File: config.mk
export PLATFORM = ihp-sg13g2
export DESIGN_NAME = serial_transmitter
export DESIGN_NICKNAME = d
export VERILOG_FILES = /design/src/rtl/serial_pkg.sv /design/src/rtl/baud_counter.sv /design/src/rtl/serial_transmitter.sv
export SDC_FILE = /design/constraint.sdc
export NUM_CORES = 1
export LEC_CHECK = 0
export ABC_AREA = 0
export BUFFER_PORTS_ARGS = -buffer_cell sg13g2_buf_4
export CAP_MARGIN = 15
export CORE_AREA = 20 20 83 86
export DETAILED_ROUTE_END_ITERATION = 6
export DIE_AREA = 0 0 103 106
export PLACE_DENSITY = 0.69
export SYNTH_ARGS = -nofsm -noshare
export SYNTH_HDL_FRONTEND = slang
export SYNTH_HIERARCHICAL = 1
export SYNTH_SLANG_ARGS = --single-unit
File: constraint.sdc
create_clock -name CLK -period 2.93 [get_ports CLK]
set_clock_uncertainty 0.05 [all_clocks]
set_input_delay 0.586 -clock CLK [delete_from_list [all_inputs] [get_ports CLK]]
set_output_delay 0.586 -clock CLK [all_outputs]
set_load 0.02 [all_outputs]
File: src/rtl/serial_pkg.sv
// Shared constants and state type for the serial link (transmitter and receiver).
package serial_pkg;

    localparam int unsigned FRAME_BITS = 10;
    localparam int unsigned DATA_BITS  = 8;
    localparam logic        START_BIT  = 1'b0;
    localparam logic        STOP_BIT   = 1'b1;

    // Encodings pinned so the state flop matches the legacy two-state layout.
    typedef enum logic [0:0] {
        IDLE  = 1'b0,
        SHIFT = 1'b1
    } txState_t;

    function automatic logic [FRAME_BITS-1:0] makeFrame(input logic [DATA_BITS-1:0] data);
        return {STOP_BIT, data, START_BIT};
    endfunction

endpackage

File: src/rtl/baud_counter.sv
// Bit-period counter: counts 0..CLKS_PER_BIT-1 while enabled, pulses tick at terminal count.
module baud_counter #(
    parameter int unsigned CLKS_PER_BIT = 16
) (
    input  logic CLK,
    input  logic RST,
    input  logic clear,
    input  logic enable,
    output logic tick
);

    localparam int unsigned      CNT_W    = $clog2(CLKS_PER_BIT);
    localparam logic [CNT_W-1:0] TERMINAL = CNT_W'(CLKS_PER_BIT - 1);

    logic [CNT_W-1:0] count;

    always_ff @(posedge CLK) begin
        if (RST || clear) begin
            count <= '0;
        end else if (enable) begin
            count <= (count == TERMINAL) ? '0 : count + 1'b1;
        end
    end

    assign tick = enable && (count == TERMINAL);

endmodule

File: src/rtl/serial_transmitter.sv
// Parallel-to-serial framer: start bit, 8 data bits LSB-first, stop bit, each CLKS_PER_BIT cycles.
module serial_transmitter
    import serial_pkg::*;
#(
    parameter int unsigned CLKS_PER_BIT = 16
) (
    input  logic                 CLK,
    input  logic                 RST,
    input  logic [DATA_BITS-1:0] TxData,
    input  logic                 TxValid,
    output logic                 TxReady,
    output logic                 SerialOUT,
    output logic                 Busy
);

    localparam logic [3:0] LAST_BIT = 4'(FRAME_BITS - 1);

    txState_t              state;
    logic [3:0]            bitCnt;
    logic [FRAME_BITS-1:0] frame;
    logic                  shifting;
    logic                  bitTick;
    logic                  lastBitDone;
    logic                  transfer;

    assign shifting = (state == SHIFT);

    baud_counter #(
        .CLKS_PER_BIT(CLKS_PER_BIT)
    ) baudCounter (
        .CLK    (CLK),
        .RST    (RST),
        .clear  (transfer),
        .enable (shifting),
        .tick   (bitTick)
    );

    // Ready also in the last stop-bit cycle so back-to-back frames have no idle gap.
    assign lastBitDone = shifting && bitTick && (bitCnt == LAST_BIT);
    assign TxReady     = (state == IDLE) || lastBitDone;
    assign transfer    = TxValid && TxReady;

    always_ff @(posedge CLK) begin
        if (RST) begin
            state  <= IDLE;
            bitCnt <= '0;
            frame  <= '1;
        end else if (transfer) begin
            state  <= SHIFT;
            bitCnt <= '0;
            frame  <= makeFrame(TxData);
        end else if (shifting && bitTick) begin
            frame <= {STOP_BIT, frame[FRAME_BITS-1:1]};
            if (lastBitDone) begin
                state  <= IDLE;
                bitCnt <= '0;
            end else begin
                bitCnt <= bitCnt + 1'b1;
            end
        end
    end

    // Frame fills with 1s while shifting, so bit 0 is the idle-high line outside a frame.
    assign SerialOUT = frame[0];
    assign Busy      = shifting;

endmodule
* Word-level counts from Yosys, hierarchy flattened
Index checks and enable logic that the tools add are counted.
Cells by class: eq/ne operators 2, bitwise gates (word level) 1, $add $sub $neg 2, mux-type cells 7, reduce and logical (&&, ||, !) cells 10
Operators with widths (number):
- 9-bit two-way mux | 2
- 4-bit by 1-bit adder with 4-bit output, second input constant | 2
- 4-bit == test, second input constant | 2
- 4-bit two-way mux | 2
- 1-bit logical AND | 4
- 2-bit nonzero test | 2
- 1-bit two-way mux | 3
- 1-bit logical OR | 2
- 2-bit AND reduction | 1
- 2-bit OR reduction | 1
- 1-bit NOT | 1
Word-level totals: output and inout bits 3, bits in registers 18, logic and storage cells 26, input bits 11

* Longest topological paths before layout
Gate-level depths: netlist of run 1.
depth after elaboration 8, mapped depth 7

* Modules after synthesis
Netlist of run 1, hierarchy kept.
Modules (own cells, without submodules):
- serial_transmitter | area each 1453.3 um^2, times used 1, sequential area each 685.8 um^2, cells an instance 86
- baud_counter | area each 337.5 um^2, times used 1, sequential area each 196.0 um^2, cells an instance 17

* Worst setup path before layout of run 1
Ideal clock, no wire load.
path kind reg-to-output, start register state, in the netlist Busy, end output port TxReady, data arrival time 0.979 ns, stages on the path, launching flop included 5, required time 2.294 ns, path buffers 0, slack 1.315 ns, cells stage by stage dfrbpq_1 > and4_1 > and2_1 > nand3_1 > o21ai_1
Between the ends: word-level cells in the longest chain between the ends 4, elaborated cells between the ends (all ways) 5, classes of those cells bitwise (1); reduce/logical (4)
Ends and longest elaborated chain:
- start, declared | line serial_transmitter.sv:18 | txState_t state;
- start signal, assigned | line serial_transmitter.sv:45 | state <= IDLE;
- start signal, assigned | line serial_transmitter.sv:49 | state <= SHIFT;
- start signal, assigned | line serial_transmitter.sv:55 | state <= IDLE;
- 1-bit logical AND | line baud_counter.sv:25 | assign tick = enable && (count == TERMINAL);
- via bitTick | line serial_transmitter.sv:22 | logic bitTick;
- 1-bit logical AND (2 in series) | line serial_transmitter.sv:39 | assign lastBitDone = shifting && bitTick && (bitCnt == LAST_BIT);
- 1-bit logical OR | line serial_transmitter.sv:40 | assign TxReady = (state == IDLE) || lastBitDone;
- end, declared | line serial_transmitter.sv:11 | output logic TxReady,
The timed path passes the listed nets, and every way through them passes these cells.

* Final worst setup path of run 1
Same ends and word-level chain as after synthesis.

==> results of run 1 <==
[stage by stage]
stage	area (sq um)	worst slack [ns]	total power (uW)	hold slack (ns)
floorplan	1910	1.31	360	0.238
global placement	2060	1.34	378	0.258
detailed placement	2060	1.34	379	0.266
CTS	2120	1.10	470	0.283
global route	2120	0.989	484	0.309
finish	2120	1.13	467	0.284
[kinds of logic after synthesis]
family          synth area share [%]
buf+inv                         5.78
other cells                    0.811
simple gates                    26.5
flops                           49.2
xor+xnor                        4.86
mux                             1.01
compound gates                  11.8
[state kept, by name (all words and copies together), names as in the netlist]
name               count
bitCnt                 4
frame                  9
Busy                   1
baudCounter/count      4
[synth_stat cells]
library cell,n
dfrbpq_1,18
nand3_1,16
nor3_1,7
a21oi_1,6
a221oi_1,6
nand3b_1,6
nor2_1,5
o21ai_1,5
and2_1,4
xnor2_1,4
buf_8,3
inv_1,3
and4_1,2
nand2_1,2
nor2b_1,2
nor2b_2,2
tiehi,2
xor2_1,2
a21o_1,1
a22oi_1,1
buf_1,1
buf_2,1
mux2_1,1
nor2_2,1
or2_1,1
or2_2,1
[power by group through the flow]
stage               clock [uW]  sequential, uW  combinational [uW]
finish                    92.8             337                36.5
global route               106             338                40.8
CTS                       96.0             337                36.4
detailed placement           0             343                36.1
global placement             0             342                35.7
floorplan                    0             343                17.4
[critical path: cells and delay by family, from the launching register on]
kind,cells,cell delay (ns)
simple gates,3,0.44
flops,1,0.25
buf+inv,1,0.14
compound gates,1,0.13
[cell type report]
class                   count  area [sq um]  share of cell area [%]
clock inverters             2          10.9                   0.515
tie cells                  18           131                    6.17
clock buffers               5          45.4                    2.14
multi-input cells          75           791                    37.4
inverters                   3          16.3                   0.772
repair buffers             20           240                    11.3
flip-flops and latches     18           882                    41.7
[layer usage]
layer,track usage [%],vias to the layer above
Metal5,0,-
Metal1,-,441
Metal3,6.78,21
Metal2,11.2,354
Metal4,0,0
[worst paths after layout]
check        slack [ns]                   start                      to
max reg2reg        1.44       Busy$_SDFFE_PP0P_   frame[7]$_SDFFE_PP1P_
min                0.28  bitCnt[3]$_SDFFE_PP0P_  bitCnt[3]$_SDFFE_PP0P_
max                1.13       Busy$_SDFFE_PP0P_                 TxReady
min reg2reg        0.28  bitCnt[3]$_SDFFE_PP0P_  bitCnt[3]$_SDFFE_PP0P_
==> impl_metrics.tcl, run 1 <==
set metrics [dict create \
    run_status "complete, no violations" \
    synth_top_area_cell "dfrbpq_1" \
    diodes 0 \
    rsz0062_at_grt "false" \
    grt_antenna_before_repair 0 \
    synth_area_sq_um 1790 \
    placed_cells 134 \
    rows 16 \
    synth_cell_type_count 26 \
    wl_per_cell_um 21.5 \
    fillerInstances 220 \
    taps 0 \
    cts_sinks 18 \
    metal2_length_mm 1.66 \
    drv_cap 0 \
    seq_area_frac_synth_pct 49.2 \
    slew_headroom_pct 92.9 \
    p_seq_share_pct 72.3 \
    setup_viol 0 \
    cts_tree "built" \
    first_global_vias 860 \
    root_buffer "buf_2" \
    pwr-share-comb_pct 7.8 \
    clk_pin_slew_ns 0.06 \
    intPower_uw 386 \
    area_growth_pct 18.1 \
    peakVddDrop_v 0.00126 \
    die_y_um 106 \
    cellLeakagePower_uw 0.111 \
    cts_hold_buf 0 \
    firstDrtPassIters 4 \
    hold_depth 2 \
    syn_inst 103 \
    avgSynthCellArea_sq_um 17.4 \
    cts-buffers-inserted 5 \
    maxSlewViolCount 0 \
    synth_top_area_share_pct 49.2 \
    clkLatencyLatePin_ns 0.19 \
    die_x_um 103 \
    layout.cells.non_filler 141 \
    drtIter0Drc 63 \
    finalWorstPathRequiredPeriod_ns 1.80 \
    critPathArrivalTime_ns 1.17 \
    num-nets-final 152 \
    p_sw_share_pct 17.2 \
    htree_levels 2 \
    fmax_mhz 555 \
    utilization_pct 56.1 \
    grt_max_degree 9 \
    start_kind "flip-flop" \
    crit_required_ns 2.29 \
    max_stage_delay_ns 0.25 \
    drv_fanout 0 \
    critPathCaptureType "output pin" \
    cp_slowest_cell "dfrbpq_1" \
    initial_core_util_pct 47.5 \
    worstHoldPathType "flip-flop to flip-flop" \
    synthTopCellsByArea "dfrbpq_1, nand3_1, a221oi_1" \
    yosys_warnings 4 \
    ys_ff_latch 18 \
    viasPerCell 5.79 \
    vias 816 \
    ant_nets 0 \
    timing.final.crit_share_pct 61.5 \
    final_cell_mix "dfrbpq_1, tiehi, nand3_1" \
    cts_resized 0 \
    worstMarginPinSlew_ns 0.178 \
    dpl.hpwl_mm 2.30 \
    routed-wl-metal3_mm 1.26 \
    critPathKind "flip-flop to output pin" \
    io_buffers 13 \
    cellPowerDensity_nw_per_um2 221 \
    setup_tns_ns 0 \
    core_sq_um 3770 \
    grt_overflow 0 \
    top_layer "Metal4" \
    ios 14 \
    clockBufferDepth 2 \
    gp_congestion 0.494 \
    path_max_fanout 6 \
    hold_violations 0 \
    wl_metal4_um 106 \
    routed_wl_mm 3.03 \
    drive_gt1_share_pct 15.6 \
    grt_pass1_wl_mm 5.06 \
    grt_usage_pct 4.33 \
    cts_setup_buffers 0 \
    reg2reg_depth 7 \
    p_switching_uw 80.5 \
    cp_cell_sequence "and4_1, and2_1, nand3_1, o21ai_1, buf_4" \
    fp.dieArea_sq_um 10900 \
    clkPwrFrac_pct 19.9 \
    route.detailed.drc 0 \
]
Note: power is estimated with default switching activity, not from simulation.
==> inputs of run 2 (changes only) <==
clock period = 1.7 ns   (was 2.93 ns; I/O delays follow)
==> run 2 against run 1 <==
  * Sequential share of layout area shrank 0.14 points
  * Highest routed layer unchanged
  * Final area grew 0.34%
  * Via count grew 0.49%
  * Clock power grew 70%
  * Non-clock buffer count grew 1
==> impl_metrics.tcl, run 2 (same netlist as run 1, synthesis figures left out) <==
set metrics [dict create \
    run_status "complete, no violations" \
    critPathKind "flip-flop to output pin" \
    taps 0 \
    max_stage_delay_ns 0.24 \
    cp_cell_sequence "and4_1, and2_1, nand3_1, o21ai_1, buf_4" \
    routed_wl_mm 3.16 \
    critPathCaptureType "output pin" \
    cp_slowest_cell "dfrbpq_1" \
    cts_hold_buf 0 \
    timing.final.crit_share_pct 93.0 \
    grt_pass1_wl_mm 5.21 \
    drtIter0Drc 57 \
    gp_congestion 0.493 \
    cts_resized 0 \
    pwr-share-comb_pct 7.9 \
    largest_reg_flops 9 \
    viasPerCell 5.77 \
    grt_antenna_before_repair 0 \
    grt_usage_pct 4.47 \
    hold_depth 2 \
    clkLatencyLatePin_ns 0.20 \
    rrSetupSlack_ns 0.29 \
    slew_headroom_pct 92.6 \
    finalPower_uw 804 \
    worstMarginPinSlew_ns 0.185 \
    fillerInstances 223 \
    first_global_vias 856 \
    rsz0062_at_grt "false" \
    hold_path_startpoint "RST" \
    die_x_um 103 \
    finalWorstPathRequiredPeriod_ns 1.58 \
    maxSlewViolCount 0 \
    hold_violations 0 \
    cellLeakagePower_uw 0.111 \
    reg2reg_from "baudCounter/count[0]$_SDFFE_PP0P_" \
    final_cell_mix "dfrbpq_1, tiehi, nand3_1" \
    finalWorstSetupSlack_ns 0.119 \
    critPathArrivalTime_ns 1.19 \
    start_kind "flip-flop" \
    drive_gt1_share_pct 15.5 \
    htree_levels 2 \
    reg2reg_depth 6 \
    core_sq_um 3770 \
    cts_sinks 18 \
    drv_fanout 0 \
    dpl.hpwl_mm 2.35 \
    cts_tree "built" \
    area_growth_pct 18.5 \
    initial_core_util_pct 47.5 \
    clockBufferDepth 2 \
    intPower_uw 666 \
    top_register "frame" \
    die_y_um 106 \
    cts-buffers-inserted 5 \
    clk_pin_slew_ns 0.05 \
    root_buffer "buf_2" \
    fmax_mhz 632 \
    p_seq_share_pct 72.5 \
    path_max_fanout 6 \
    p_sw_share_pct 17.2 \
    drv_cap 0 \
    crit_required_ns 1.31 \
    setup_viol 0 \
    worstHoldPathType "primary input to flip-flop" \
    route.detailed.drc 0 \
    firstDrtPassIters 4 \
    grt_overflow 0 \
    rows 16 \
    wl_per_cell_um 22.2 \
    ant_nets 0 \
    reg_top3 "frame (9), baudCounter/count (4), bitCnt (4)" \
    cellPowerDensity_nw_per_um2 379 \
    worstHoldEndpoint "baudCounter/count[3]$_SDFFE_PP0P_" \
    p_switching_uw 138 \
    fp.dieArea_sq_um 10900 \
    setup_tns_ns 0 \
    peakVddDrop_v 0.00179 \
    vias 820 \
    grt_max_degree 9 \
    ios 14 \
    io_buffers 13 \
    diodes 0 \
    pre_cts_ws_ns 0.319 \
    r2r_end "frame[4]$_SDFFE_PP1P_" \
    num-nets-final 153 \
    clkPwrFrac_pct 19.6 \
]
run 2: cell types whose count changed in the layout (fill, tap and decap cells not counted), sizes merged:
cell	before	now
buf	25	26
run 2: per-stage QoR:
step	instance area, sq um	instances	hold WS, ns	util (%)
finish	2120	142	0.254	56.3
global route	2120	142	0.232	56.3
CTS	2120	141	0.246	56.1
detailed placement	2060	134	0.262	54.6
global placement	2060	134	0.256	54.6
floorplan	1910	119	0.238	-
run 2: critical path, delay by kind of cell (launching register included):
family | cells | cell delay [ns]
AND/OR/NAND/NOR | 3 | 0.46
flip-flops | 1 | 0.24
AO/OA/AOI/OAI | 1 | 0.15
buffers and inverters | 1 | 0.15
run 2: cell type report:
type | instances | area [sq um] | area share [%]
Clock buffer | 5 | 45.4 | 2.14
Clock inverter | 2 | 10.9 | 0.513
Inverter | 3 | 16.3 | 0.769
Multi-Input combinational cell | 75 | 791 | 37.3
Sequential cell | 18 | 882 | 41.5
Tie cell | 18 | 131 | 6.15
Timing Repair Buffer | 21 | 247 | 11.6
run 2: worst max path at each step:
stage / from / endpoint / slack, ns / cells past startpoint
floorplan: Busy$_SDFFE_PP0P_ / TxReady / 0.33 / 4
global placement: baudCounter/count[0]$_SDFFE_PP0P_ / frame[3]$_SDFFE_PP1P_ / 0.38 / 6
detailed placement: Busy$_SDFFE_PP0P_ / frame[4]$_SDFFE_PP1P_ / 0.32 / 6
CTS: Busy$_SDFFE_PP0P_ / TxReady / 0.10 / 5
global route: Busy$_SDFFE_PP0P_ / TxReady / 0.01 / 5
finish: baudCounter/count[0]$_SDFFE_PP0P_ / TxReady / 0.12 / 5
run 2: routing by layer:
| layer | GRT usage (%) | wire (um) | part of all wire [%] |
|---|---|---|---|
| Metal5 | 0 | 0 | 0 |
| Metal4 | 0 | 89 | 2.8 |
| Metal3 | 6.62 | 1250 | 40 |
| Metal2 | 12.1 | 1810 | 57 |
run 2: what timing repair did:
item | 4_1_cts | 5_1_grt
endpoints found under the setup margin | 0 | 1
setup buffers | 0 | 1
hold endpoints to repair | 0 | 0
run 2: power groups by stage:
stage	clock network (uW)	logic (uW)	registers, uW
2_1_floorplan	0	29.9	591
3_3_place_gp	0	61.1	590
3_5_place_dp	0	62.4	591
4_1_cts	166	63.0	582
5_1_grt	183	71.6	583
6_report	158	63.7	583
==> inputs of run 3 (changes only) <==
GPL_TIMING_DRIVEN = 1   (was unset)
PLACE_DENSITY = 0.75   (was 0.69)
REMOVE_ABC_BUFFERS = 1   (was unset)
==> run 3 against run 2 <==
  * Critical path depth is the same
  * Sequential power is essentially flat
  * Worst setup slack better by 0.0021 ns
  * Non-clock buffer count is 1 lower
  * Clock-buffer cell count stayed put
  * Sequential share of layout area up 0.14 points
  * Largest cell class unchanged
  * Routed wire length fell by 2.1%
  * Worst hold slack better by 0.011 ns
  * Largest power group unchanged
  * Combinational power hardly changed
  * Critical path type unchanged
  * Flip-flop and latch count is the same
  * Die area is the same
  * Cell count fell by 0.70%
==> impl_metrics.tcl, run 3 (same netlist as run 1, synthesis figures left out) <==
set metrics [dict create \
    clkPwrFrac_pct 20.2 \
    finalWorstPathRequiredPeriod_ns 1.58 \
    pwr-share-comb_pct 7.9 \
    run_status "complete, no violations" \
    grt_usage_pct 4.23 \
    first_global_vias 810 \
    route.detailed.drc 0 \
    dpl.hpwl_mm 2.34 \
    grt_pass1_wl_mm 5.01 \
    p_seq_share_pct 72.0 \
    ant_nets 0 \
    gp_congestion 0.509 \
    taps 0 \
    finalPower_uw 809 \
    hold_violations 0 \
    cts_hold_buf 0 \
    place_area_sq_um 2060 \
    timing.final.crit_share_pct 92.9 \
    cellPowerDensity_nw_per_um2 382 \
    worstHoldPathType "primary input to flip-flop" \
    clk_pin_slew_ns 0.06 \
    drv_fanout 0 \
    rows 16 \
    htree_levels 2 \
    viasPerCell 5.94 \
    worstMarginPinSlew_ns 0.164 \
    critPathKind "flip-flop to output pin" \
    rsz0062_at_grt "false" \
    critPathCaptureType "output pin" \
    start_kind "flip-flop" \
    drtIter0Drc 118 \
    firstDrtPassIters 4 \
    die_x_um 103 \
    fmax_mhz 633 \
    grt_overflow 0 \
    final_design_area_no_fill_sq_um 2120 \
    cellLeakagePower_uw 0.111 \
    cts-buffers-inserted 5 \
    area_growth_pct 18.1 \
    reg_top3 "frame (9), baudCounter/count (4), bitCnt (4)" \
    largest_reg_flops 9 \
    p_switching_uw 143 \
    drive_gt1_share_pct 15.6 \
    routed_wl_mm 3.09 \
    cts_sinks 18 \
    hold_ws_ns 0.266 \
    ios 14 \
    slew_headroom_pct 93.4 \
    grt_antenna_before_repair 0 \
    setup_tns_ns 0 \
    num-nets-final 152 \
    die_y_um 106 \
    fillerInstances 213 \
    diodes 0 \
    intPower_uw 665 \
    path_max_fanout 7 \
    seq_area_sq_um 882 \
    peakVddDrop_v 0.00268 \
    setup_viol 0 \
    initial_core_util_pct 47.5 \
    clkLatencyLatePin_ns 0.19 \
    utilization_pct 56.1 \
    vias 838 \
    cts_tree "built" \
    drv_cap 0 \
    critPathArrivalTime_ns 1.19 \
    core_sq_um 3770 \
    top_register "frame" \
    p_sw_share_pct 17.7 \
    clockBufferDepth 2 \
    grt_max_degree 9 \
    final_cell_mix "dfrbpq_1, tiehi, nand3_1" \
    fp.dieArea_sq_um 10900 \
    multiInputGateArea_sq_um 791 \
    cts_setup_buffers 0 \
    io_buffers 13 \
    maxSlewViolCount 0 \
    crit_required_ns 1.31 \
    wl_per_cell_um 21.9 \
    root_buffer "buf_2" \
    cts_resized 0 \
]
run 3: final timing paths:
path | cells past startpoint | end | from | slack (ns)
setup / recovery | 5 | TxReady | Busy$_SDFFE_PP0P_ | 0.12
hold / removal | 3 | frame[0]$_SDFFE_PP1P_ | RST | 0.27
setup reg to reg | 6 | frame[6]$_SDFFE_PP1P_ | Busy$_SDFFE_PP0P_ | 0.28
hold reg to reg | 2 | bitCnt[3]$_SDFFE_PP0P_ | bitCnt[3]$_SDFFE_PP0P_ | 0.28
run 3: per-stage QoR:
| stage | setup slack [ns] | cells |
|---|---|---|
| 2_1_floorplan | 0.283 | 114 |
| 3_3_place_gp | 0.366 | 134 |
| 3_5_place_dp | 0.308 | 134 |
| 4_1_cts | 0.106 | 141 |
| 5_1_grt | 0.0367 | 141 |
| 6_report | 0.121 | 141 |
run 3: final cells by class:
cell class              count  share of cell area (%)
repair buffers             20                    11.3
clock buffers               5                    2.14
tie cells                  18                    6.17
clock inverters             2                   0.515
flip-flops and latches     18                    41.7
inverters                   3                   0.772
multi-input cells          75                    37.4
run 3: critical path, stage by stage, from the launching register on:
cell	delay, ns
dfrbpq_1	0.26
and4_1	0.18
and2_1	0.16
nand3_1	0.10
o21ai_1	0.15
buf_4	0.15
run 3: metal layers:
layer,vias to the layer above,GRT usage (%),routed length [um]
Metal1,442,-,-
Metal4,0,0,148
Metal3,38,6.29,1350
Metal2,358,11.4,1590
Metal5,-,0,0
run 3: power by group through the flow:
stage / Combinational (uW) / Sequential (uW) / Clock [uW]
2_1_floorplan: 28.4 / 591 / 0
3_3_place_gp: 61.6 / 590 / 0
3_5_place_dp: 62.4 / 591 / 0
4_1_cts: 63.0 / 582 / 168
5_1_grt: 70.3 / 582 / 180
6_report: 63.6 / 582 / 163
